This run uses the ASAP7 PDK with modified .lib files. The gates' delay, capacitance and power values were changed, so the results differ from those of the original ASAP7. The other PDK files (.lef, .gds, wire RC) are unchanged.

### src/rtl/sdf_scene_pipe_if.sv
// Signal bundle for sdf_scene_pipe: point input stream, primitive side-channel and
// combined-distance output stream.
interface sdf_scene_pipe_if #(
    parameter int TAG_W = 8
);
    logic             i_valid;
    logic             o_ready;
    logic [26:0]      i_point_x;
    logic [26:0]      i_point_y;
    logic [26:0]      i_point_z;
    logic [TAG_W-1:0] i_tag;
    logic [2:0]       i_mode;
    logic [26:0]      o_pt_x;
    logic [26:0]      o_pt_y;
    logic [26:0]      o_pt_z;
    logic             o_pt_valid;
    logic [26:0]      i_dist_a;
    logic [26:0]      i_dist_b;
    logic             o_valid;
    logic             i_ready;
    logic [26:0]      o_dist;
    logic [TAG_W-1:0] o_tag;
    logic [2:0]       o_mode;
    logic             o_busy;

    modport slave (
        input  i_valid, i_point_x, i_point_y, i_point_z, i_tag, i_mode,
        input  i_dist_a, i_dist_b, i_ready,
        output o_ready, o_pt_x, o_pt_y, o_pt_z, o_pt_valid,
        output o_valid, o_dist, o_tag, o_mode, o_busy
    );

    modport master (
        output i_valid, i_point_x, i_point_y, i_point_z, i_tag, i_mode,
        output i_dist_a, i_dist_b, i_ready,
        input  o_ready, o_pt_x, o_pt_y, o_pt_z, o_pt_valid,
        input  o_valid, o_dist, o_tag, o_mode, o_busy
    );
endinterface

### src/rtl/sdf_scene_pipe.sv
// SDF scene combiner: issues points to two fixed-latency primitives, aligns their
// distances, combines them per mode and buffers results in a credit-managed FIFO.
module sdf_scene_pipe #(
    parameter int TAG_W      = 8,
    parameter int LAT_A      = 9,
    parameter int LAT_B      = 11,
    parameter int FIFO_DEPTH = 16
) (
    input logic             clk,
    input logic             rst_n,
    sdf_scene_pipe_if.slave bus
);
    localparam int L  = (LAT_A > LAT_B) ? LAT_A : LAT_B;
    localparam int DA = L - LAT_A;
    localparam int DB = L - LAT_B;
    localparam int AW = $clog2(FIFO_DEPTH);
    localparam int CW = $clog2(FIFO_DEPTH + 1);
    localparam logic [CW:0] DEPTH_V = (CW + 1)'(FIFO_DEPTH);

    typedef enum logic [1:0] {
        RUN   = 2'd0,
        DRAIN = 2'd1,
        APPLY = 2'd2
    } state_t;

    // Sign-magnitude "a < b" on raw patterns; both zeros compare equal
    function automatic logic sm_less(input logic [26:0] a, input logic [26:0] b);
        logic res;
        if ((a[25:0] == 26'd0) && (b[25:0] == 26'd0)) begin
            res = 1'b0;
        end else if (a[26] != b[26]) begin
            res = a[26];
        end else if (a[26] == 1'b0) begin
            res = (a[25:0] < b[25:0]);
        end else begin
            res = (a[25:0] > b[25:0]);
        end
        return res;
    endfunction

    function automatic logic [26:0] combine(input logic [2:0] mode, input logic [26:0] a,
                                            input logic [26:0] b);
        logic [26:0] nb;
        logic [26:0] res;
        nb = {~b[26], b[25:0]};
        case (mode)
            3'd0:    res = a;
            3'd1:    res = b;
            3'd3:    res = sm_less(a, b) ? b : a;
            3'd4:    res = sm_less(a, nb) ? nb : a;
            default: res = sm_less(b, a) ? b : a;
        endcase
        return res;
    endfunction

    state_t             state_r;
    state_t             state_nx_s;
    logic [2:0]         mode_r;
    logic               ready_en_r;
    logic [CW-1:0]      inflight_r;
    logic [CW-1:0]      inflight_nx_s;
    logic [CW-1:0]      fifo_cnt_r;
    logic [CW-1:0]      fifo_cnt_nx_s;
    logic [AW-1:0]      wr_ptr_r;
    logic [AW-1:0]      rd_ptr_r;
    logic [AW-1:0]      rd_ptr_nx_s;
    logic [CW:0]        credit_sum_s;
    logic               ready_s;
    logic               accept_s;
    logic               wr_s;
    logic               rd_s;
    logic [L-1:0]       vld_sr_r;
    logic [TAG_W-1:0]   tag_sr_r [L];
    logic [26:0]        dist_a_al_s;
    logic [26:0]        dist_b_al_s;
    logic               comb_vld_r;
    logic [26:0]        comb_dist_r;
    logic [TAG_W-1:0]   comb_tag_r;
    logic [TAG_W+26:0]  mem_r [FIFO_DEPTH];
    logic [TAG_W+26:0]  head_s;
    logic               out_valid_r;
    logic [26:0]        out_dist_r;
    logic [TAG_W-1:0]   out_tag_r;
    logic               busy_r;

    assign credit_sum_s = {1'b0, inflight_r} + {1'b0, fifo_cnt_r};
    assign ready_s      = ready_en_r && (state_r == RUN) && (credit_sum_s < DEPTH_V);
    assign accept_s     = bus.i_valid && ready_s;
    assign wr_s         = comb_vld_r;
    assign rd_s         = out_valid_r && bus.i_ready;

    assign bus.o_ready    = ready_s;
    assign bus.o_pt_x     = bus.i_point_x;
    assign bus.o_pt_y     = bus.i_point_y;
    assign bus.o_pt_z     = bus.i_point_z;
    assign bus.o_pt_valid = accept_s;
    assign bus.o_valid    = out_valid_r;
    assign bus.o_dist     = out_dist_r;
    assign bus.o_tag      = out_tag_r;
    assign bus.o_mode     = mode_r;
    assign bus.o_busy     = busy_r;

    // Mode-change sequencer next state
    always_comb begin
        state_nx_s = state_r;
        case (state_r)
            RUN: begin
                if (bus.i_mode != mode_r) state_nx_s = DRAIN;
                else state_nx_s = RUN;
            end
            DRAIN: begin
                if (inflight_r == {CW{1'b0}}) state_nx_s = APPLY;
                else state_nx_s = DRAIN;
            end
            APPLY:   state_nx_s = RUN;
            default: state_nx_s = RUN;
        endcase
    end

    // Occupancy bookkeeping and the next FIFO head (write bypass when the FIFO drains)
    always_comb begin
        inflight_nx_s = inflight_r + {{(CW-1){1'b0}}, accept_s} - {{(CW-1){1'b0}}, wr_s};
        fifo_cnt_nx_s = fifo_cnt_r + {{(CW-1){1'b0}}, wr_s} - {{(CW-1){1'b0}}, rd_s};
        rd_ptr_nx_s   = rd_ptr_r + {{(AW-1){1'b0}}, rd_s};
        if (wr_s && (wr_ptr_r == rd_ptr_nx_s)) begin
            head_s = {comb_tag_r, comb_dist_r};
        end else begin
            head_s = mem_r[rd_ptr_nx_s];
        end
    end

    // Startup gate, FSM register and the applied combine mode
    always_ff @(posedge clk or negedge rst_n) begin
        if (!rst_n) begin
            ready_en_r <= 1'b0;
            state_r    <= RUN;
            mode_r     <= 3'd2;
        end else begin
            ready_en_r <= 1'b1;
            state_r    <= state_nx_s;
            if (state_r == APPLY) mode_r <= bus.i_mode;
            else mode_r <= mode_r;
        end
    end

    // Counters, FIFO pointers and registered output view of the FIFO head
    always_ff @(posedge clk or negedge rst_n) begin
        if (!rst_n) begin
            inflight_r  <= {CW{1'b0}};
            fifo_cnt_r  <= {CW{1'b0}};
            wr_ptr_r    <= {AW{1'b0}};
            rd_ptr_r    <= {AW{1'b0}};
            out_valid_r <= 1'b0;
            out_dist_r  <= 27'd0;
            out_tag_r   <= {TAG_W{1'b0}};
            busy_r      <= 1'b0;
        end else begin
            inflight_r  <= inflight_nx_s;
            fifo_cnt_r  <= fifo_cnt_nx_s;
            wr_ptr_r    <= wr_ptr_r + {{(AW-1){1'b0}}, wr_s};
            rd_ptr_r    <= rd_ptr_nx_s;
            out_valid_r <= (fifo_cnt_nx_s != {CW{1'b0}});
            out_dist_r  <= head_s[26:0];
            out_tag_r   <= head_s[TAG_W+26:27];
            busy_r      <= (inflight_nx_s != {CW{1'b0}}) || (fifo_cnt_nx_s != {CW{1'b0}});
        end
    end

    // FIFO storage; contents are qualified by the pointers so no reset is needed
    always_ff @(posedge clk) begin
        if (wr_s) mem_r[wr_ptr_r] <= {comb_tag_r, comb_dist_r};
        else mem_r[wr_ptr_r] <= mem_r[wr_ptr_r];
    end

    // Valid/tag shadow of the primitive pipelines
    always_ff @(posedge clk or negedge rst_n) begin
        if (!rst_n) begin
            vld_sr_r <= {L{1'b0}};
            for (int i = 0; i < L; i++) tag_sr_r[i] <= {TAG_W{1'b0}};
        end else begin
            vld_sr_r[0] <= accept_s;
            tag_sr_r[0] <= bus.i_tag;
            for (int i = 1; i < L; i++) begin
                vld_sr_r[i] <= vld_sr_r[i-1];
                tag_sr_r[i] <= tag_sr_r[i-1];
            end
        end
    end

    generate
        if (DA == 0) begin : g_a_direct
            assign dist_a_al_s = bus.i_dist_a;
        end else begin : g_a_delay
            logic [26:0] dly_r [DA];
            // Pads the faster primitive A up to the common latency
            always_ff @(posedge clk or negedge rst_n) begin
                if (!rst_n) begin
                    for (int i = 0; i < DA; i++) dly_r[i] <= 27'd0;
                end else begin
                    dly_r[0] <= bus.i_dist_a;
                    for (int i = 1; i < DA; i++) dly_r[i] <= dly_r[i-1];
                end
            end
            assign dist_a_al_s = dly_r[DA-1];
        end
        if (DB == 0) begin : g_b_direct
            assign dist_b_al_s = bus.i_dist_b;
        end else begin : g_b_delay
            logic [26:0] dly_r [DB];
            // Pads the faster primitive B up to the common latency
            always_ff @(posedge clk or negedge rst_n) begin
                if (!rst_n) begin
                    for (int i = 0; i < DB; i++) dly_r[i] <= 27'd0;
                end else begin
                    dly_r[0] <= bus.i_dist_b;
                    for (int i = 1; i < DB; i++) dly_r[i] <= dly_r[i-1];
                end
            end
            assign dist_b_al_s = dly_r[DB-1];
        end
    endgenerate

    // Combine stage; mode_r cannot change while samples are in flight
    always_ff @(posedge clk or negedge rst_n) begin
        if (!rst_n) begin
            comb_vld_r  <= 1'b0;
            comb_dist_r <= 27'd0;
            comb_tag_r  <= {TAG_W{1'b0}};
        end else begin
            comb_vld_r  <= vld_sr_r[L-1];
            comb_dist_r <= combine(mode_r, dist_a_al_s, dist_b_al_s);
            comb_tag_r  <= tag_sr_r[L-1];
        end
    end
endmodule

### src/flat_wrapper.sv
// flat-port wrapper written by rule: the top's interface ports become plain ports
module sdf_scene_pipe_flat 
#(
    parameter int TAG_W      = 8,
    parameter int LAT_A      = 9,
    parameter int LAT_B      = 11,
    parameter int FIFO_DEPTH = 16
)
  (clk, rst_n, bus_i_valid, bus_i_point_x, bus_i_point_y, bus_i_point_z, bus_i_tag, bus_i_mode, bus_i_dist_a, bus_i_dist_b, bus_i_ready, bus_o_ready, bus_o_pt_x, bus_o_pt_y, bus_o_pt_z, bus_o_pt_valid, bus_o_valid, bus_o_dist, bus_o_tag, bus_o_mode, bus_o_busy);
  sdf_scene_pipe_if #(.TAG_W(TAG_W)) bus_i ();
  input logic clk;
  input logic rst_n;
  input wire logic [$bits(bus_i.i_valid)-1:0] bus_i_valid;
  input wire logic [$bits(bus_i.i_point_x)-1:0] bus_i_point_x;
  input wire logic [$bits(bus_i.i_point_y)-1:0] bus_i_point_y;
  input wire logic [$bits(bus_i.i_point_z)-1:0] bus_i_point_z;
  input wire logic [$bits(bus_i.i_tag)-1:0] bus_i_tag;
  input wire logic [$bits(bus_i.i_mode)-1:0] bus_i_mode;
  input wire logic [$bits(bus_i.i_dist_a)-1:0] bus_i_dist_a;
  input wire logic [$bits(bus_i.i_dist_b)-1:0] bus_i_dist_b;
  input wire logic [$bits(bus_i.i_ready)-1:0] bus_i_ready;
  output wire logic [$bits(bus_i.o_ready)-1:0] bus_o_ready;
  output wire logic [$bits(bus_i.o_pt_x)-1:0] bus_o_pt_x;
  output wire logic [$bits(bus_i.o_pt_y)-1:0] bus_o_pt_y;
  output wire logic [$bits(bus_i.o_pt_z)-1:0] bus_o_pt_z;
  output wire logic [$bits(bus_i.o_pt_valid)-1:0] bus_o_pt_valid;
  output wire logic [$bits(bus_i.o_valid)-1:0] bus_o_valid;
  output wire logic [$bits(bus_i.o_dist)-1:0] bus_o_dist;
  output wire logic [$bits(bus_i.o_tag)-1:0] bus_o_tag;
  output wire logic [$bits(bus_i.o_mode)-1:0] bus_o_mode;
  output wire logic [$bits(bus_i.o_busy)-1:0] bus_o_busy;
  assign bus_i.i_valid = bus_i_valid;
  assign bus_i.i_point_x = bus_i_point_x;
  assign bus_i.i_point_y = bus_i_point_y;
  assign bus_i.i_point_z = bus_i_point_z;
  assign bus_i.i_tag = bus_i_tag;
  assign bus_i.i_mode = bus_i_mode;
  assign bus_i.i_dist_a = bus_i_dist_a;
  assign bus_i.i_dist_b = bus_i_dist_b;
  assign bus_i.i_ready = bus_i_ready;
  assign bus_o_ready = bus_i.o_ready;
  assign bus_o_pt_x = bus_i.o_pt_x;
  assign bus_o_pt_y = bus_i.o_pt_y;
  assign bus_o_pt_z = bus_i.o_pt_z;
  assign bus_o_pt_valid = bus_i.o_pt_valid;
  assign bus_o_valid = bus_i.o_valid;
  assign bus_o_dist = bus_i.o_dist;
  assign bus_o_tag = bus_i.o_tag;
  assign bus_o_mode = bus_i.o_mode;
  assign bus_o_busy = bus_i.o_busy;
  sdf_scene_pipe #(.TAG_W(TAG_W), .LAT_A(LAT_A), .LAT_B(LAT_B), .FIFO_DEPTH(FIFO_DEPTH)) u_core (.clk(clk), .rst_n(rst_n), .bus(bus_i));
endmodule
### config.mk
export PLATFORM = asap7
export DESIGN_NAME = sdf_scene_pipe_flat
export DESIGN_NICKNAME = d
export VERILOG_FILES = /design/src/rtl/sdf_scene_pipe_if.sv /design/src/rtl/sdf_scene_pipe.sv /design/src/flat_wrapper.sv
export SDC_FILE = /design/constraint.sdc
export NUM_CORES = 1
export LEC_CHECK = 0
export BC_NLDM_LIB_FILES = /design/modified/asap7sc7p5t_AO_RVT_FF_nldm_211120.lib /design/modified/asap7sc7p5t_INVBUF_RVT_FF_nldm_220122.lib /design/modified/asap7sc7p5t_OA_RVT_FF_nldm_211120.lib /design/modified/asap7sc7p5t_SIMPLE_RVT_FF_nldm_211120.lib /design/modified/asap7sc7p5t_SEQ_RVT_FF_nldm_220123.lib
export BUFFER_PORTS_ARGS = -buffer_cell BUFx2_ASAP7_75t_R
export CAP_MARGIN = 0
export CORE_MARGIN = 1
export CORE_UTILIZATION = 67
export CORNER = BC
export CTS_BUF_LIST = BUFx4_ASAP7_75t_R
export CTS_CLUSTER_SIZE = 24
export DETAILED_ROUTE_END_ITERATION = 8
export MAX_ROUTING_LAYER = M5
export PLACE_DENSITY_LB_ADDON = 0.2
export SLEW_MARGIN = 20
export SYNTH_ARGS = -nofsm -noshare
export SYNTH_HDL_FRONTEND = slang
export SYNTH_SLANG_ARGS = --single-unit
### constraint.sdc
# times in ps, capacitances in fF
create_clock -name clk -period 730 [get_ports clk]
set_clock_uncertainty 5 [all_clocks]
set_input_delay 109.5 -clock clk [delete_from_list [all_inputs] [get_ports clk]]
set_output_delay 109.5 -clock clk [all_outputs]
set_load 2 [all_outputs]
### asap7_excerpts/config.mk
# Excerpt of asap7/config.mk
# The design's config.mk overrides what is set with ?=.
export DONT_USE_CELLS          = *x1p*_ASAP7* *xp*_ASAP7*
export DONT_USE_CELLS          += SDF* ICG*
export IO_PLACER_H             ?= M4
export IO_PLACER_V             ?= M5
export MIN_ROUTING_LAYER       ?= M2
export MIN_CLK_ROUTING_LAYER   ?= M4
export MAX_ROUTING_LAYER       ?= M7
### asap7_excerpts/tech.lef
# Excerpt of asap7/lef/asap7_tech_1x_201209.lef
LAYER M1
  TYPE ROUTING ;
  DIRECTION VERTICAL ;
  PITCH 0.036 ;
  WIDTH 0.018 ;
END M1
LAYER M2
  TYPE ROUTING ;
  DIRECTION HORIZONTAL ;
  WIDTH 0.018 ;
  PITCH 0.045 0.036 ;
END M2
LAYER M3
  TYPE ROUTING ;
  DIRECTION VERTICAL ;
  PITCH 0.036 ;
  WIDTH 0.018 ;
END M3
LAYER M4
  TYPE ROUTING ;
  DIRECTION HORIZONTAL ;
  PITCH 0.048 ;
  WIDTH 0.024 ;
END M4
LAYER M5
  TYPE ROUTING ;
  DIRECTION VERTICAL ;
  PITCH 0.048 ;
  WIDTH 0.024 ;
END M5
LAYER M6
  TYPE ROUTING ;
  DIRECTION HORIZONTAL ;
  PITCH 0.064 ;
  WIDTH 0.032 ;
END M6
LAYER M7
  TYPE ROUTING ;
  DIRECTION VERTICAL ;
  PITCH 0.064 ;
  WIDTH 0.032 ;
  TYPE ROUTING ;
  DIRECTION VERTICAL ;
END M7
# Excerpt of asap7/lef/asap7sc7p5t_28_R_1x_220121a.lef
SITE asap7sc7p5t
  CLASS CORE ;
  SIZE 0.054 BY 0.270 ;
END asap7sc7p5t
### asap7_excerpts/setRC.tcl
# Excerpt of asap7/setRC.tcl
# Resistance in kohm and capacitance in fF, per um of wire. Final timing uses extracted values instead.
set_layer_rc -layer M2 -resistance 4.62311E-02 -capacitance 1.84542E-01
set_layer_rc -layer M3 -resistance 3.63251E-02 -capacitance 1.53955E-01
set_layer_rc -layer M4 -resistance 2.03083E-02 -capacitance 1.89434E-01
set_layer_rc -layer M5 -resistance 1.93005E-02 -capacitance 1.71593E-01
set_layer_rc -layer M6 -resistance 1.18619E-02 -capacitance 1.76146E-01
set_layer_rc -layer M7 -resistance 1.25311E-02 -capacitance 1.47030E-01
set_wire_rc -signal -resistance 3.23151E-02 -capacitance 1.73323E-01
set_wire_rc -clock -resistance 5.13971E-02 -capacitance 1.44549E-01
### asap7_excerpts/modified/cells.lib
/* Modified .lib (not the original ASAP7 values) */
/* Excerpt of the modified library that the flow read. Cells: for some kinds of gate, the type with
   the most instances after synthesis of run 1. It also covers part of the worst setup path after
   synthesis of run 1. Delay tables are given for some arcs of that path, cut to the rows and
   columns near its slews and loads. Where several tables fit an arc's edges, the slowest sets its
   delay; tables that set no delay on this path are left out. The other tables are samples, cut to
   their first index points. All files have the units and conditions of the first. Everything else
   is left out. */
/* /design/modified/asap7sc7p5t_AO_RVT_FF_nldm_211120.lib (modified) */
library (asap7sc7p5t_AO_RVT_FF_nldm_211120) {
  delay_model : table_lookup;
  capacitive_load_unit (1,ff);
  leakage_power_unit : "1pW";
  time_unit : "1ps";
  voltage_unit : "1V";
  nom_voltage : 0.77;
  lu_table_template (delay_template_7x7_x1) {
    variable_1 : input_net_transition;
    variable_2 : total_output_net_capacitance;
  }
  power_lut_template (power_template_7x7_x1) {
    variable_1 : input_transition_time;
    variable_2 : total_output_net_capacitance;
  }
  cell (AO21x2_ASAP7_75t_R) {
    area : 0.10206;
    pin (Y) {
      direction : output;
      function : "(A1 * A2) + (B)";
      max_capacitance : 92.16;
      timing () {
        related_pin : "A2";
        timing_sense : positive_unate;
        timing_type : combinational;
        cell_rise (delay_template_7x7_x1) {
          index_1 ("5, 10, 20");
          index_2 ("1.44, 2.88, 5.76");
          values ( \
            "14.4674, 16.8997, 21.08", \
            "15.9127, 18.3066, 22.5104", \
            "18.4108, 20.8302, 25.0147" \
          );
        }
      }
    }
    pin (A1) {
      direction : input;
      capacitance : 0.632028;
    }
    pin (A2) {
      direction : input;
      capacitance : 0.648269;
    }
    pin (B) {
      direction : input;
      capacitance : 0.648527;
    }
  }
  cell (AOI21x1_ASAP7_75t_R) {
    area : 0.11664;
    leakage_power () {
      value : 67.0579;
    }
    pin (Y) {
      direction : output;
      function : "(!A1 * !B) + (!A2 * !B)";
      max_capacitance : 23.04;
      internal_power () {
        related_pin : "B";
        when : "(!A1 * !A2)";
        rise_power (power_template_7x7_x1) {
          index_1 ("5, 10");
          index_2 ("0.36, 0.72");
          values ( \
            "0.435232, 0.44164", \
            "0.427908, 0.431463" \
          );
        }
      }
    }
    pin (A1) {
      direction : input;
      capacitance : 1.26459;
    }
    pin (A2) {
      direction : input;
      capacitance : 1.11157;
    }
    pin (B) {
      direction : input;
      capacitance : 1.26645;
    }
  }
}
/* /design/modified/asap7sc7p5t_INVBUF_RVT_FF_nldm_220122.lib (modified) */
library (asap7sc7p5t_INVBUF_RVT_FF_nldm_211120) {
  lu_table_template (delay_template_7x7_x1) {
    variable_1 : input_net_transition;
    variable_2 : total_output_net_capacitance;
  }
  cell (BUFx2_ASAP7_75t_R) {
    area : 0.0729;
    leakage_power () {
      value : 79.1505;
    }
    pin (Y) {
      direction : output;
      function : "A";
      max_capacitance : 92.16;
    }
    pin (A) {
      direction : input;
      capacitance : 0.634746;
    }
  }
  cell (BUFx6f_ASAP7_75t_R) {
    area : 0.1458;
    pin (Y) {
      direction : output;
      function : "A";
      max_capacitance : 184.32;
      timing () {
        related_pin : "A";
        timing_sense : positive_unate;
        timing_type : combinational;
        cell_fall (delay_template_7x7_x1) {
          index_1 ("10, 20");
          index_2 ("2.88, 5.76, 11.52");
          values ( \
            "19.7803, 22.1765, 26.2626", \
            "24.3321, 26.7654, 30.7766" \
          );
        }
      }
    }
    pin (A) {
      direction : input;
      capacitance : 1.46648;
    }
  }
  cell (INVx1_ASAP7_75t_R) {
    area : 0.04374;
    leakage_power () {
      value : 26.7453;
    }
    pin (Y) {
      direction : output;
      function : "!A";
      max_capacitance : 46.08;
      timing () {
        related_pin : "A";
        timing_sense : negative_unate;
        timing_type : combinational;
        cell_rise (delay_template_7x7_x1) {
          index_1 ("5, 10");
          index_2 ("0.72, 1.44");
          values ( \
            "4.83918, 6.67921", \
            "6.21629, 8.24607" \
          );
        }
      }
    }
    pin (A) {
      direction : input;
      capacitance : 0.786273;
    }
  }
}
/* /design/modified/asap7sc7p5t_OA_RVT_FF_nldm_211120.lib (modified) */
library (asap7sc7p5t_OA_RVT_FF_nldm_211120) {
  lu_table_template (delay_template_7x7_x1) {
    variable_1 : input_net_transition;
    variable_2 : total_output_net_capacitance;
  }
  cell (OA211x2_ASAP7_75t_R) {
    area : 0.11664;
    pin (Y) {
      direction : output;
      function : "(A1 * B * C) + (A2 * B * C)";
      max_capacitance : 92.16;
      timing () {
        related_pin : "B";
        timing_sense : positive_unate;
        timing_type : combinational;
        when : "(A1 * A2 * C)";
        cell_fall (delay_template_7x7_x1) {
          index_1 ("5, 10");
          index_2 ("1.44, 2.88");
          values ( \
            "35.5436, 39.5452", \
            "37.7448, 41.7418" \
          );
        }
      }
    }
    pin (A1) {
      direction : input;
      capacitance : 0.551989;
    }
    pin (A2) {
      direction : input;
      capacitance : 0.581827;
    }
    pin (B) {
      direction : input;
      capacitance : 0.445757;
    }
    pin (C) {
      direction : input;
      capacitance : 0.456206;
    }
  }
  cell (OA21x2_ASAP7_75t_R) {
    area : 0.10206;
    leakage_power () {
      value : 170.486;
    }
    pin (Y) {
      direction : output;
      function : "(A1 * B) + (A2 * B)";
      max_capacitance : 92.16;
    }
    pin (A1) {
      direction : input;
      capacitance : 0.630724;
    }
    pin (A2) {
      direction : input;
      capacitance : 0.66146;
    }
    pin (B) {
      direction : input;
      capacitance : 0.649047;
    }
  }
}
/* /design/modified/asap7sc7p5t_SIMPLE_RVT_FF_nldm_211120.lib (modified) */
library (asap7sc7p5t_SIMPLE_RVT_FF_nldm_250407) {
  lu_table_template (delay_template_7x7) {
    variable_1 : input_net_transition;
    variable_2 : total_output_net_capacitance;
  }
  power_lut_template (power_template_7x7) {
    variable_1 : input_transition_time;
    variable_2 : total_output_net_capacitance;
  }
  cell (AND2x2_ASAP7_75t_R) {
    area : 0.08748;
    cell_leakage_power : 81.3367;
    leakage_power () {
      value : 81.3367;
    }
    pin (Y) {
      direction : output;
      function : "(A * B)";
      max_capacitance : 92.16;
      internal_power () {
        related_pin : "B";
        rise_power (power_template_7x7) {
          index_1 ("5, 10");
          index_2 ("1.44, 2.88");
          values ( \
            "0.941283, 0.972716", \
            "0.927049, 0.954525" \
          );
        }
      }
    }
    pin (A) {
      direction : input;
      capacitance : 0.661667;
    }
    pin (B) {
      direction : input;
      capacitance : 0.675103;
    }
  }
  cell (AND5x1_ASAP7_75t_R) {
    area : 0.11664;
    pin (Y) {
      direction : output;
      function : "(A * B * C * D * E)";
      max_capacitance : 368.64;
      timing () {
        related_pin : "E";
        timing_sense : positive_unate;
        timing_type : combinational;
        cell_fall (delay_template_7x7) {
          index_1 ("5, 10, 20");
          index_2 ("5.76, 11.52");
          values ( \
            "43.1722, 63.2612", \
            "45.7086, 65.8193", \
            "50.7785, 70.8692" \
          );
        }
      }
    }
    pin (A) {
      direction : input;
      capacitance : 0.661964;
    }
    pin (B) {
      direction : input;
      capacitance : 0.609616;
    }
    pin (C) {
      direction : input;
      capacitance : 0.607962;
    }
    pin (D) {
      direction : input;
      capacitance : 0.607586;
    }
    pin (E) {
      direction : input;
      capacitance : 0.655674;
    }
  }
  cell (MAJx2_ASAP7_75t_R) {
    area : 0.13122;
    cell_leakage_power : 140.326;
    leakage_power () {
      value : 140.326;
    }
    pin (Y) {
      direction : output;
      function : "(A * B) + (A * C) + (B * C)";
      max_capacitance : 92.16;
      timing () {
        related_pin : "A";
        timing_sense : positive_unate;
        timing_type : combinational;
        cell_rise (delay_template_7x7) {
          index_1 ("5, 10");
          index_2 ("1.44, 2.88");
          values ( \
            "16.4109, 18.9499", \
            "17.8372, 20.3722" \
          );
        }
      }
    }
    pin (A) {
      direction : input;
      capacitance : 0.561076;
    }
    pin (B) {
      direction : input;
      capacitance : 1.06309;
    }
    pin (C) {
      direction : input;
      capacitance : 0.915501;
    }
  }
  cell (NAND2x1_ASAP7_75t_R) {
    area : 0.08748;
    cell_leakage_power : 76.6739;
    leakage_power () {
      value : 76.6739;
    }
    pin (Y) {
      direction : output;
      function : "(!A) + (!B)";
      max_capacitance : 46.08;
      timing () {
        related_pin : "A";
        timing_sense : negative_unate;
        timing_type : combinational;
        cell_rise (delay_template_7x7) {
          index_1 ("5, 10, 20");
          index_2 ("0.72, 1.44");
          values ( \
            "9.69368, 12.1965", \
            "11.7425, 14.2603", \
            "15.3679, 18.3636" \
          );
        }
      }
    }
    pin (A) {
      direction : input;
      capacitance : 0.906343;
    }
    pin (B) {
      direction : input;
      capacitance : 0.907662;
    }
  }
  cell (NOR2x1_ASAP7_75t_R) {
    area : 0.08748;
    cell_leakage_power : 55.0475;
    leakage_power () {
      value : 55.0475;
    }
    pin (Y) {
      direction : output;
      function : "(!A * !B)";
      max_capacitance : 46.08;
    }
    pin (A) {
      direction : input;
      capacitance : 0.882446;
    }
    pin (B) {
      direction : input;
      capacitance : 0.894394;
    }
  }
  cell (NOR2x2_ASAP7_75t_R) {
    area : 0.1458;
    pin (Y) {
      direction : output;
      function : "(!A * !B)";
      max_capacitance : 92.16;
      timing () {
        related_pin : "A";
        timing_sense : negative_unate;
        timing_type : combinational;
        cell_rise (delay_template_7x7) {
          index_1 ("10, 20, 40");
          index_2 ("5.76, 11.52");
          values ( \
            "19.8932, 30.6517", \
            "23.2904, 34.1503", \
            "28.2692, 40.6295" \
          );
        }
      }
    }
    pin (A) {
      direction : input;
      capacitance : 1.70773;
    }
    pin (B) {
      direction : input;
      capacitance : 1.80353;
    }
  }
  cell (OR3x1_ASAP7_75t_R) {
    area : 0.08748;
    cell_leakage_power : 55.3331;
    leakage_power () {
      value : 55.3331;
    }
    pin (Y) {
      direction : output;
      function : "(A) + (B) + (C)";
      max_capacitance : 46.08;
      timing () {
        related_pin : "B";
        timing_sense : positive_unate;
        timing_type : combinational;
        cell_fall (delay_template_7x7) {
          index_1 ("20, 40");
          index_2 ("0.72, 1.44");
          values ( \
            "30.5657, 34.0415", \
            "35.343, 38.9331" \
          );
        }
      }
    }
    pin (A) {
      direction : input;
      capacitance : 0.607936;
    }
    pin (B) {
      direction : input;
      capacitance : 0.570264;
    }
    pin (C) {
      direction : input;
      capacitance : 0.601029;
    }
  }
  cell (TIEHIx1_ASAP7_75t_R) {
    area : 0.04374;
    cell_leakage_power : 0.959979;
    leakage_power () {
      value : 0.959979;
    }
    pin (H) {
      direction : output;
      function : "1";
    }
  }
  cell (XNOR2x2_ASAP7_75t_R) {
    area : 0.16038;
    cell_leakage_power : 236.178;
    leakage_power () {
      value : 236.178;
    }
    pin (Y) {
      direction : output;
      function : "(A * B) + (!A * !B)";
      max_capacitance : 92.16;
      timing () {
        related_pin : "A";
        timing_sense : negative_unate;
        timing_type : combinational;
        when : "!B";
        cell_fall (delay_template_7x7) {
          index_1 ("5, 10");
          index_2 ("1.44, 2.88");
          values ( \
            "20.4895, 22.6552", \
            "21.7102, 23.8746" \
          );
        }
      }
    }
    pin (A) {
      direction : input;
      capacitance : 1.08224;
    }
    pin (B) {
      direction : input;
      capacitance : 1.01434;
    }
  }
}
/* /design/modified/asap7sc7p5t_SEQ_RVT_FF_nldm_220123.lib (modified) */
library (asap7sc7p5t_SEQ_RVT_FF_nldm_220123) {
  lu_table_template (delay_template_7x7) {
    variable_1 : input_net_transition;
    variable_2 : total_output_net_capacitance;
  }
  power_lut_template (passive_power_template_7x1) {
    variable_1 : input_transition_time;
  }
  cell (DFFHQNx1_ASAP7_75t_R) {
    area : 0.2916;
    leakage_power () {
      value : 212.484;
    }
    pin (QN) {
      direction : output;
      function : "IQN";
      max_capacitance : 46.08;
      timing () {
        related_pin : "CLK";
        timing_sense : non_unate;
        timing_type : rising_edge;
        cell_rise (delay_template_7x7) {
          index_1 ("5, 10, 20");
          index_2 ("0.72, 1.44, 2.88");
          values ( \
            "30.3794, 33.3776, 38.2796", \
            "31.795, 34.7574, 39.665", \
            "34.1025, 37.1025, 42.0036" \
          );
        }
      }
    }
    pin (CLK) {
      direction : input;
      capacitance : 0.417608;
      internal_power () {
        when : "(!D * !QN)";
        fall_power (passive_power_template_7x1) {
          index_1 ("5, 10");
          values ( \
            "1.2263, 1.2164" \
          );
        }
      }
    }
    pin (D) {
      direction : input;
      capacitance : 0.49708;
    }
    ff (IQN,IQNN) {
      clocked_on : "CLK";
      next_state : "!D";
    }
  }
}
The following results are with the modified .lib, not the original.
# Use of the excerpt's cells after synthesis of run 1

Cells by type:

| cell                          | number | area (um2) |
|---|---|---|
| AOI21x1                       | 583    | 68.001 |
| DFFHQNx1                      | 560    | 163.296 |
| BUFx2                         | 453    | 33.024 |
| AND2x2                        | 387    | 33.855 |
| OA21x2                        | 321    | 32.761 |
| OR3x1                         | 230    | 20.120 |
| INVx1                         | 217    | 9.492 |
| OA211x2                       | 144    | 16.796 |
| XNOR2x2                       | 42     | 6.736 |
| NAND2x1                       | 34     | 2.974 |
| AO21x2                        | 20     | 2.041 |
| NOR2x1                        | 17     | 1.487 |
| MAJx2                         | 10     | 1.312 |
| BUFx6f                        | 6      | 0.875 |
| AND5x1                        | 5      | 0.583 |
| NOR2x2                        | 1      | 0.146 |
| TIEHIx1                       | 1      | 0.044 |
| types not in the excerpt (26) | 886    | 154.417 |
| all cells                     | 3917   | 547.960 |

# Slew, load and delay along the worst setup path after synthesis of run 1

No wires, ideal clock.

Path type: input-to-reg
Arrival at the input port: 109.5 ps

Arcs:

| cell    | timing arc | edges        | slew at the input (ps) | output load (fF) | cell delay (ps) |
|---|---|---|---|---|---|
| XNOR2x2 | A -> Y     | rise -> fall | 0.0                    | 1.62             | 19.5 |
| OR5x1   | E -> Y     | fall -> fall | 7.6                    | 2.83             | 54.5 |
| OR4x1   | B -> Y     | fall -> fall | 30.5                   | 2.21             | 46.7 |
| OR3x1   | B -> Y     | fall -> fall | 24.2                   | 0.64             | 31.2 |
| AND5x1  | E -> Y     | fall -> fall | 11.4                   | 0.44             | 27.9 |
| OA211x2 | B -> Y     | fall -> fall | 8.3                    | 1.46             | 37.1 |
| BUFx6f  | A -> Y     | fall -> fall | 15.7                   | 8.42             | 26.7 |
| NOR2x2  | A -> Y     | fall -> rise | 15.9                   | 6.81             | 23.9 |
| BUFx6f  | A -> Y     | rise -> rise | 35.1                   | 6.48             | 29.7 |
| AO21x2  | A2 -> Y    | rise -> rise | 15.8                   | 0.50             | 15.8 |

Arrival: 422.3 ps
Required time: 711.9 ps
Path slack: 289.5 ps

The following results are with the modified .lib, not the original.
==> summary.txt, run 1 <==
Route
  • Vias/cell: 8.49
  • Post-route DRC violation count: 0
  • DRT Pass-1 Iters: 7
  • Drt total wl: 12.9 mm
  • Antenna Nets Post-Route: 0
  • Starting DRT DRC Count: 877
  • Avg WL per Cell: 2.88 um
  • Vias: 38000

Clock tree
  • CTS Buf Count: 110
  • Clock Path Buffers: 3
  • CTS tree: done
  • Postcts setup bufs: 0
  • Clock Sinks: 810
  • CTS root buffer: BUFx4
  • H-tree Lvls: 3
  • Clock transition at the registers of the reported paths: 23 ps
  • Worst skew pair latency: 140 ps

GRT
  • Global-route usage over all layers: 0.212
  • First-pass GRT wire length: 19.1 mm
  • Number of global-route vias before repair: 33700
  • Largest net degree at the start of global routing: 142
  • GR Overflow Total: 0

Pwr
  • Design Power: 6.16 mW
  • P_leak: 423 nW
  • Worst VDD drop: 8.83 mV
  • PwrDens: 10700 nW/um2

Critical path
  • Crit-path max FO: 40
  • CP endpoint kind: flip-flop
  • Reg-to-Reg Start: u_core.rd_ptr_r[0]$_DFF_PN0_
  • CP startpoint kind: flip-flop
  • Worst endpoint required time: 843 ps
  • Critical path class: flip-flop to flip-flop
  • Critical Path AT: 632 ps
  • R2R setup slack: 212 ps
  • FF-to-FF End: u_core.bus.o_dist[2]$_DFF_PN0_
  • R2R cell count: 9

Yosys
  • Yosys reg bits: 810
  • Main combinational cell family by area after synthesis: compound AO/OA/AOI/OAI gates
  • Cells after Synth: 3917
  • Mapped Avg Cell Area: 0.140 um2
  • Area share of and/or/nand/nor cells after synthesis: 0.178
  • Top_reg_cell synth: DFFHQNx1
  • Distinct cells, synth: 43
  • Syn Std Cell Area: 548 um2
  • Syn. warnings: 1
  • Compound-cell area share of the yosys netlist: 0.251
  • Synth top area share: 0.298
  • XOR/XNOR share of the synthesized area: 0.0170
  • Register area share after synthesis: 0.471
  • Share of async-settable or async-resettable flops after synthesis: 0.309
  • Ranking of synthesized cells by area: DFFHQNx1 30%, DFFASRHQNx1 17%, AOI21x1 12%
  • Post-synthesis adder-cell area fraction: 0.00314
  • Largest area contributor in the netlist: DFFHQNx1

STA
  • Slew headroom: 0.193
  • Unrepaired setup endpoints after global routing: no
  • Max Clk Rate: 1930 MHz
  • PnR worst setup slack: 212 ps
  • Final slew viol count: 0
  • Hold slack: 11.9 ps
  • Final TNS setup: 0 ps
  • Fin crit share: 0.710
  • Final min period: 518 ps
  • Endpoints failing setup: 0
  • Hold Fails Final Rpt: 0
  • Least-Margin Pin Slew: 258 ps

Placed design
  • DP HPWL: 7.12 mm
  • Cells after DPL: 4134
  • RD Place Congestion: 0.623
  • Dpl ws: 134 ps
  • Port Buffers: 110
  • Area post-placement: 547 um2

Finish
  • Design Area, Final: 578 um2
  • Commonest non-fill, non-tap cell in the layout: AOI21x1
  • Post-layout util: 0.714
  • Non-filler cells, final: 4471
  • Share of cells above drive strength 1: 0.349
  • Most frequent cells in the layout: 583 x AOI21x1, 560 x DFFHQNx1, 386 x AND2x2
  • Synth-to-layout area growth: 5.47%
  • Post-layout nets: 4270
  • Antenna diodes: 0

Floorplan
  • Core Area: 810 um2
  • Chip height: 30.6 um
  • Die ar.: 936 um2
  • Die width: 30.6 um
  • Row cnt: 105
  • IO Pins: 273
  • Initial Utilization: 0.677

Flow run
  • Max Cap Violations: 0

Outcome
  • Status: complete, no violations

Hold path
  • Hold crit path type: input port to asynchronous set/reset pin
cell type report:
class | instances | area (um2)
fillers | 4065 | 232
multi-input cells | 2427 | 247
tie cells | 251 | 11.0
clock buffers | 169 | 17.2
inverters | 217 | 9.51
clock inverters | 33 | 1.81
repair buffers | 301 | 25.5
well taps | 263 | 7.67
flip-flops and latches | 810 | 258
per-layer routing:
layer  routed length, um  global-route usage  share of wire
M6                     0                   -              0
M4                  1910              0.0398           0.15
M7                     0                   -              0
M5                   401              0.0333          0.031
M2                  4170               0.382           0.32
M3                  6380               0.340           0.50
critical path, cell delays in order, from the launching register on:
cell and delay (ps):
DFFASRHQNx1 45, OR3x4 78, OR3x1 44, XNOR2x2 55, INVx1 24, XNOR2x2 26, OR3x1 82, BUFx6f 63
AND3x1 32, AOI21x1 9
worst max-delay path by stage:
stage / start / to / slack [ps] / cells after the start
2_1_floorplan: bus_i_dist_b[25] / u_core.comb_dist_r[10]$_DFF_PN0_ / 290 / 10
3_3_place_gp: bus_i_ready / u_core.bus.o_dist[7]$_DFF_PN0_ / 135 / 11
3_5_place_dp: bus_i_ready / u_core.bus.o_dist[6]$_DFF_PN0_ / 134 / 11
4_1_cts: u_core.bus.o_valid$_DFF_PN0_ / u_core.bus.o_dist[4]$_DFF_PN0_ / 223 / 9
5_1_grt: u_core.bus.o_valid$_DFF_PN0_ / u_core.bus.o_tag[5]$_DFF_PN0_ / 209 / 9
6_report: u_core.rd_ptr_r[0]$_DFF_PN0_ / u_core.bus.o_dist[2]$_DFF_PN0_ / 212 / 9
power breakdown:
| part | internal [mW] | leakage [nW] | switching, mW | total [mW] |
|---|---|---|---|---|
| clock | 0.801 | 12.5 | 0.539 | 1.34 |
| combinational | 1.03 | 271 | 0.927 | 1.96 |
| sequential | 2.79 | 139 | 0.0708 | 2.86 |
synth_stat cells (all sizes together) (3+ instances only):
library cell,number
AOI21,583
DFFHQN,560
BUF,462
AND2,388
AND3,356
OA21,321
DFFASRHQN,250
OR3,231
INV,217
AO21,195
OA211,144
XNOR2,42
NAND2,34
NOR2,18
OR4,18
XOR2,16
AND4,15
OR2,15
OR5,11
MAJ,10
AND5,5
NOR3,4
NAND3,3
OA22,3
OAI21,3
logic make-up after synthesis:
group                      count (synthesis)
AOI/OAI and AO/OA                       1259
xor gates and xnor gates                  58
other                                      1
buffers and inverters                    679
and+or+nand+nor                         1098
adders and majority gates                 12
DFF                                      810
flip-flops by register name, summed over array words and instances (netlist names), 2 cells and up:
| name | flops |
|---|---|
| u_core.bus.o_mode | 3 |
| u_core.dist_a_al_s | 27 |
| u_core.rd_ptr_r | 4 |
| u_core.state_r | 2 |
| u_core.comb_dist_r | 27 |
| u_core.bus.o_dist | 27 |
| u_core.tag_sr_r | 88 |
| u_core.bus.o_tag | 8 |
| u_core.fifo_cnt_r | 5 |
| u_core.g_a_delay.dly_r | 27 |
| u_core.vld_sr_r | 11 |
| u_core.inflight_r | 5 |
| u_core.mem_r | 560 |
| u_core.wr_ptr_r | 4 |
| u_core.comb_tag_r | 8 |
what timing repair did:
| action | CTS | global route |
|---|---|---|
| gates resized for setup | 0 | 0 |
| hold endpoints to repair | 101 | 46 |
| hold buffers | 118 | 10 |
(Power assumes the default switching activity.)
==> run 2, diff against run 1 <==
- ABC_AREA: default -> 1
- CORE_UTILIZATION: 67 -> 63
- clock period: 730 -> 545 ps (I/O delays scaled with it)
The following results are with the modified .lib, not the original.
==> run 2 against run 1 <==
Against the previous run: non-clock buffer count up 96; total power up 51%; clock power up 30%; die area up 12%; first-iteration DRC count down 17%; wire length down 7.2%.
==> summary.txt, run 2 <==
Outcome
  • Status: complete, no violations

STA
  • Unrepaired setup endpoints after global routing: no
  • PnR worst setup slack: 108 ps
  • Endpoints failing setup: 0
  • Slew headroom: 0.225
  • Fin crit share: 0.801
  • Final slew viol count: 0
  • Final min period: 437 ps
  • Max Clk Rate: 2290 MHz
  • Least-Margin Pin Slew: 248 ps
  • Final TNS setup: 0 ps
  • Hold Fails Final Rpt: 0

GRT
  • Largest net degree at the start of global routing: 104
  • Global-route usage over all layers: 0.178
  • GR Overflow Total: 0
  • Number of global-route vias before repair: 34900
  • First-pass GRT wire length: 18.4 mm

Finish
  • Most frequent cells in the layout: 778 x INVx1, 680 x NAND2x1, 560 x DFFHQNx1
  • Synth-to-layout area growth: 6.87%
  • Max reg flops: 560
  • Post-layout nets: 5084
  • Commonest non-fill, non-tap cell in the layout: INVx1
  • Share of cells above drive strength 1: 0.219
  • Antenna diodes: 0
  • Top flop regs: u_core.mem_r: 560 flops, u_core.tag_sr_r: 88 flops
  • Reg with most FFs: u_core.mem_r

Floorplan
  • Chip height: 32.4 um
  • Die width: 32.4 um
  • IO Pins: 273
  • Core Area: 919 um2
  • Initial Utilization: 0.635
  • Die ar.: 1050 um2
  • Row cnt: 112

Pwr
  • Worst VDD drop: 8.34 mV
  • PwrDens: 14900 nW/um2
  • P_leak: 423 nW

Critical path
  • Critical path class: flip-flop to output port
  • CP endpoint kind: output port
  • FF-to-FF End: u_core.bus.o_dist[22]$_DFF_PN0_
  • Crit-path max cell delay: 48 ps
  • Worst endpoint required time: 458 ps
  • Critical Path AT: 350 ps
  • Reg-to-Reg Start: u_core.bus.o_valid$_DFF_PN0_
  • R2R setup slack: 113 ps
  • R2R cell count: 11
  • Crit-path max FO: 4
  • Buf/Inv on CP: 3
  • Family with the most delay on the worst path: simple AND/OR/NAND/NOR gates
  • CP startpoint kind: flip-flop
  • CP max-delay cell: DFFASRHQNx1
  • CP Cell Sequence: NAND2x1 > AO21x1 > OR4x1 > AOI21x1 > NAND2x1 > BUFx2 > INVx1 > BUFx2

Route
  • DR WL M3: 6.04 mm
  • Post-route DRC violation count: 0
  • Starting DRT DRC Count: 728
  • M2 wire length: 4.30 mm
  • Vias: 38600
  • Avg WL per Cell: 2.25 um
  • Vias/cell: 7.28
  • Antenna Nets Post-Route: 0
  • Drt total wl: 11.9 mm
  • M4 WL: 1.27 mm
  • DRT Pass-1 Iters: 4

Clock tree
  • Clock Path Buffers: 3
  • Worst skew pair latency: 139 ps
  • CTS Buf Count: 111
  • Cts hold-fix bufs: 212
  • CTS root buffer: BUFx4
  • Postcts setup bufs: 0
  • CTS tree: done
  • Clock Sinks: 810
  • H-tree Lvls: 3
  • Clock transition at the registers of the reported paths: 22 ps

Yosys
  • Yosys reg bits: 810
  • Synth top cells by count: 752 x INVx1, 696 x NAND2x1, 560 x DFFHQNx1
  • Syn Std Cell Area: 583 um2
  • Mapped Avg Cell Area: 0.127 um2
  • Ranking of synthesized cells by area: DFFHQNx1 28%, DFFASRHQNx1 16%, NAND2x1 10%
  • Syn. warnings: 1
  • Distinct cells, synth: 36
  • Top_reg_cell synth: DFFHQNx1
  • Largest area contributor in the netlist: DFFHQNx1
  • Register area share after synthesis: 0.442
  • Share of async-settable or async-resettable flops after synthesis: 0.309
  • Synth top area share: 0.280
  • Most numerous cell in the Yosys netlist: INVx1
  • Cells after Synth: 4584

Placed design
  • Port Buffers: 110
  • RD Place Congestion: 0.613
  • Dpl ws: 87.3 ps
  • DP HPWL: 6.86 mm

Hold path
  • Hold Path Sink: u_core.comb_dist_r[18]$_DFF_PN0_
  • Worst hold start: bus_i_dist_b[18]
  • Worst hold path stage count: 6
  • Hold crit path type: input port to flip-flop

Flow run
  • Max Cap Violations: 0
[run 2: cell types whose count changed after synthesis, moves of 150 or more]
cell,delta
AND2x2,-383
AO32x1,+165
AND3x1,-345
INVx1,+535
AOI21x1,-344
OR3x1,-228
NOR2x1,+481
NAND2x1,+662
AO21x1,+150
[run 2: worst min-delay path: stages]
cell and delay, ps:
BUFx2 16, BUFx2 24, INVx1 17, NAND3x1 12, AOI22x1 8, NAND2x1 7
[run 2: kinds of logic after synthesis]
group | after synthesis | synth area share
and+or+nand+nor | 1332 | 0.213
AOI/OAI and AO/OA | 1220 | 0.220
buffers and inverters | 1170 | 0.111
adders and majority gates | 8 | 0.00205
other | 1 | 0.0000750
DFF | 810 | 0.442
xor gates and xnor gates | 43 | 0.0119
[run 2: report_power, final]
group / internal [mW] / total [mW] / switching, mW
Sequential: 3.75 / 3.83 / 0.0841
Clock: 1.02 / 1.74 / 0.726
Combinational: 1.91 / 3.70 / 1.79
[run 2: routing by layer]
metal / vias up / share of wire / global-route usage
M2: 21100 / 0.36 / 0.319
M4: 404 / 0.11 / 0.0292
M6: 0 / 0 / -
M5: 0 / 0.028 / 0.0254
M7: - / 0 / -
M3: 2253 / 0.51 / 0.292
M1: 14900 / - / -
[run 2: stage by stage]
step	power (mW)	instances	instance area [um2]	util	hold WS (ps)
2_1_floorplan	7.13	4834	594	-	22.8
3_3_place_gp	7.59	4882	588	0.640	22.9
3_5_place_dp	7.60	4882	588	0.640	23.0
4_1_cts	9.26	5304	623	0.677	0.822
5_1_grt	9.49	5310	623	0.678	0.327
6_report	9.28	5310	623	0.678	12.1
[run 2: area by class of cell]
type                            count  area (um2)
Clock inverter                     51        2.62
Tie cell                          251        11.0
Clock buffer                      159        16.2
Inverter                          758        33.3
Timing Repair Buffer              397        32.5
Multi-Input combinational cell   2603         262
Tap cell                          281        8.19
Fill cell                        4889         296
Sequential cell                   810         258
[run 2: how the worst max path moves through the flow]
stage / depth (start not counted) / to / startpoint
finish: 8 / bus_o_pt_valid / u_core.state_r[1]$_DFF_PN0_
global placement: 13 / u_core.bus.o_dist[0]$_DFF_PN0_ / bus_i_ready
floorplan: 12 / u_core.bus.o_dist[14]$_DFF_PN0_ / bus_i_ready
detailed placement: 13 / u_core.bus.o_dist[0]$_DFF_PN0_ / bus_i_ready
CTS: 8 / bus_o_pt_valid / u_core.state_r[1]$_DFF_PN0_
global route: 8 / bus_o_pt_valid / u_core.state_r[1]$_DFF_PN0_
==> run 3, diff against run 2 <==
- ABC_AREA: 1 -> 0
- CORE_UTILIZATION: 63 -> 62
- clock period: 545 -> 403 ps (I/O delays scaled with it)
The following results are with the modified .lib, not the original.
==> run 3 against run 2 <==
Against the previous run: highest routed layer unchanged; global-route usage up 2.6 points; largest power group unchanged; final area is 3.7% lower; register-to-register slack got worse by 110 ps.
==> summary.txt, run 3 (synthesis results as in run 1) <==
Route
  • Starting DRT DRC Count: 749
  • Antenna Nets Post-Route: 0
  • Avg WL per Cell: 2.80 um
  • Vias: 38700
  • Vias/cell: 8.17
  • Drt total wl: 13.3 mm
  • DRT Pass-1 Iters: 4
  • Post-route DRC violation count: 0

Flow run
  • Max Cap Violations: 0

Finish
  • Commonest non-fill, non-tap cell in the layout: AOI21x1
  • Non-filler cells, final: 4737
  • Reg with most FFs: u_core.mem_r
  • Max reg flops: 560
  • Top flop regs: u_core.mem_r: 560 flops, u_core.tag_sr_r: 88 flops
  • Fillers: 4381
  • Sequential Area: 258 um2
  • Antenna diodes: 0
  • Share of cells above drive strength 1: 0.386
  • Multi-input logic area: 247 um2
  • Most frequent cells in the layout: 583 x AOI21x1, 560 x DFFHQNx1, 386 x AND2x2
  • Post-layout util: 0.687
  • Post-layout nets: 4523
  • Synth-to-layout area growth: 9.54%

GRT
  • Number of global-route vias before repair: 34600
  • M2 GRT Util: 0.361
  • First-pass GRT wire length: 19.8 mm
  • GR Layer Usage M3: 0.332
  • Global route hottest layer: M2
  • M4 Resource Use GR: 0.0422
  • GR Overflow Total: 0
  • Global-route usage over all layers: 0.204
  • Largest net degree at the start of global routing: 85

Critical path
  • Crit-path max cell delay: 55 ps
  • Critical path class: flip-flop to flip-flop
  • CP endpoint kind: flip-flop
  • Worst endpoint required time: 532 ps
  • Critical Path AT: 525 ps
  • Stages on the worst setup path: 9
  • Family with the most delay on the worst path: simple AND/OR/NAND/NOR gates
  • CP startpoint kind: flip-flop
  • Crit-path max FO: 20
  • Buf/Inv on CP: 1
  • CP Cell Sequence: AND2x2 > OR5x1 > OR4x1 > OR3x1 > AND5x1 > OA211x2 > BUFx6f > OA21x2 > AO21x2
  • CP max-delay cell: DFFASRHQNx1
  • R2R cell count: 9

STA
  • Final slew viol count: 0
  • Endpoints failing setup: 0
  • Least-Margin Pin Slew: 175 ps
  • Hold Fails Final Rpt: 0
  • PnR worst setup slack: 6.56 ps
  • Final TNS setup: 0 ps
  • Fin crit share: 0.984
  • Slew headroom: 0.454
  • Unrepaired setup endpoints after global routing: yes
  • Max Clk Rate: 2520 MHz
  • Final min period: 396 ps

Pwr
  • Switching Share: 0.254
  • Comb power frac: 0.330
  • PwrDens: 18800 nW/um2
  • Sequential Power Share: 0.457
  • NetSw: 2.87 mW
  • Worst VDD drop: 9.60 mV
  • Pint: 8.43 mW
  • Design Power: 11.3 mW
  • Clk pwr share: 0.213
  • P_leak: 441 nW

Floorplan
  • Die width: 31.7 um
  • Initial Utilization: 0.627
  • Die ar.: 1010 um2
  • Chip height: 31.7 um
  • IO Pins: 273
  • Row cnt: 109
  • Core Area: 874 um2

Placed design
  • Dpl ws: -11.2 ps
  • DP HPWL: 7.98 mm
  • Port Buffers: 110
  • RD Place Congestion: 0.644
  • Cells after DPL: 4268

Clock tree
  • Worst skew pair latency: 140 ps
  • Clock Sinks: 810
  • CTS tree: done
  • Clock transition at the registers of the reported paths: 23 ps
  • H-tree Lvls: 3
  • CTS Buf Count: 111
  • CTS root buffer: BUFx4
  • Clock Path Buffers: 3

Hold path
  • Worst hold path stage count: 6
  • Hold crit path type: input port to flip-flop

Outcome
  • Status: complete, no violations
run 3: cell types whose count changed in the layout (fill, tap and decap cells not counted), moves of 75 or more:
cell,change
OR3x1,+221
INVx1,-535
NAND3x1,-79
AO32x1,-165
AOI21x1,+344
NOR2x1,-482
AND3x1,+343
BUFx3,+75
AND2x2,+382
OA21x2,-102
OA211x2,+144
AO21x1,-151
NAND2x1,-651
run 3: power by group through the flow:
stage	logic [mW]	registers [mW]	clock network, mW
after global placement	3.58	5.36	0
final	3.73	5.17	2.41
after detailed placement	3.59	5.36	0
after global routing	3.83	5.17	2.51
after CTS	3.67	5.17	2.40
after floorplan	3.07	5.30	0
run 3: metal layers:
| metal | vias up | wire length [um] |
|---|---|---|
| M6 | 0 | 0 |
| M7 | - | 0 |
| M4 | 440 | 1810 |
| M1 | 14000 | - |
| M2 | 21200 | 4430 |
| M3 | 3049 | 6680 |
| M5 | 0 | 362 |
run 3: final timing paths:
kind | start | end | slack (ps)
worst max-delay path | u_core.dist_a_al_s[19]$_DFF_PN0_ | u_core.comb_dist_r[6]$_DFF_PN0_ | 7
max in group asynchronous | rst_n | u_core.g_a_delay.dly_r[36]$_DFF_PN0_ | 291
worst min-delay path | bus_i_dist_b[5] | u_core.comb_dist_r[5]$_DFF_PN0_ | 13
min in group asynchronous | rst_n | u_core.tag_sr_r[73]$_DFF_PN0_ | 20
worst min register to register | u_core.tag_sr_r[47]$_DFF_PN0_ | u_core.tag_sr_r[39]$_DFF_PN0_ | 15
worst max register to register | u_core.dist_a_al_s[19]$_DFF_PN0_ | u_core.comb_dist_r[6]$_DFF_PN0_ | 7
run 3: metrics by stage:
| step | cell area, um2 | hold WS, ps |
|---|---|---|
| floorplan | 559 | 22.8 |
| global placement | 562 | 22.8 |
| detailed placement | 562 | 23.0 |
| CTS | 600 | 0.223 |
| global route | 600 | 0.0220 |
| finish | 600 | 12.9 |
run 3: layout make-up:
class                           instances  area share
Clock inverter                         41     0.00357
Tie cell                              251      0.0183
Tap cell                              273      0.0133
Clock buffer                          165      0.0281
Multi-Input combinational cell       2427       0.412
Timing Repair Buffer                  553      0.0792
Inverter                              217      0.0158
Sequential cell                       810       0.430
run 3: repair_timing:
action | in CTS | in global routing
hold endpoints to repair | 174 | 1
pin swaps | 3 | 4
hold buffers | 257 | 1
setup buffers | 3 | 2
setup endpoints to repair | 2 | 19
run 3: worst reg2reg max path, stage by stage, from the launching register on:
cell	delay, ps
DFFASRHQNx1	55
AND2x2	35
OR5x1	55
OR4x1	49
OR3x1	33
AND5x1	29
OA211x2	44
BUFx6f	33
OA21x2	36
AO21x2	17
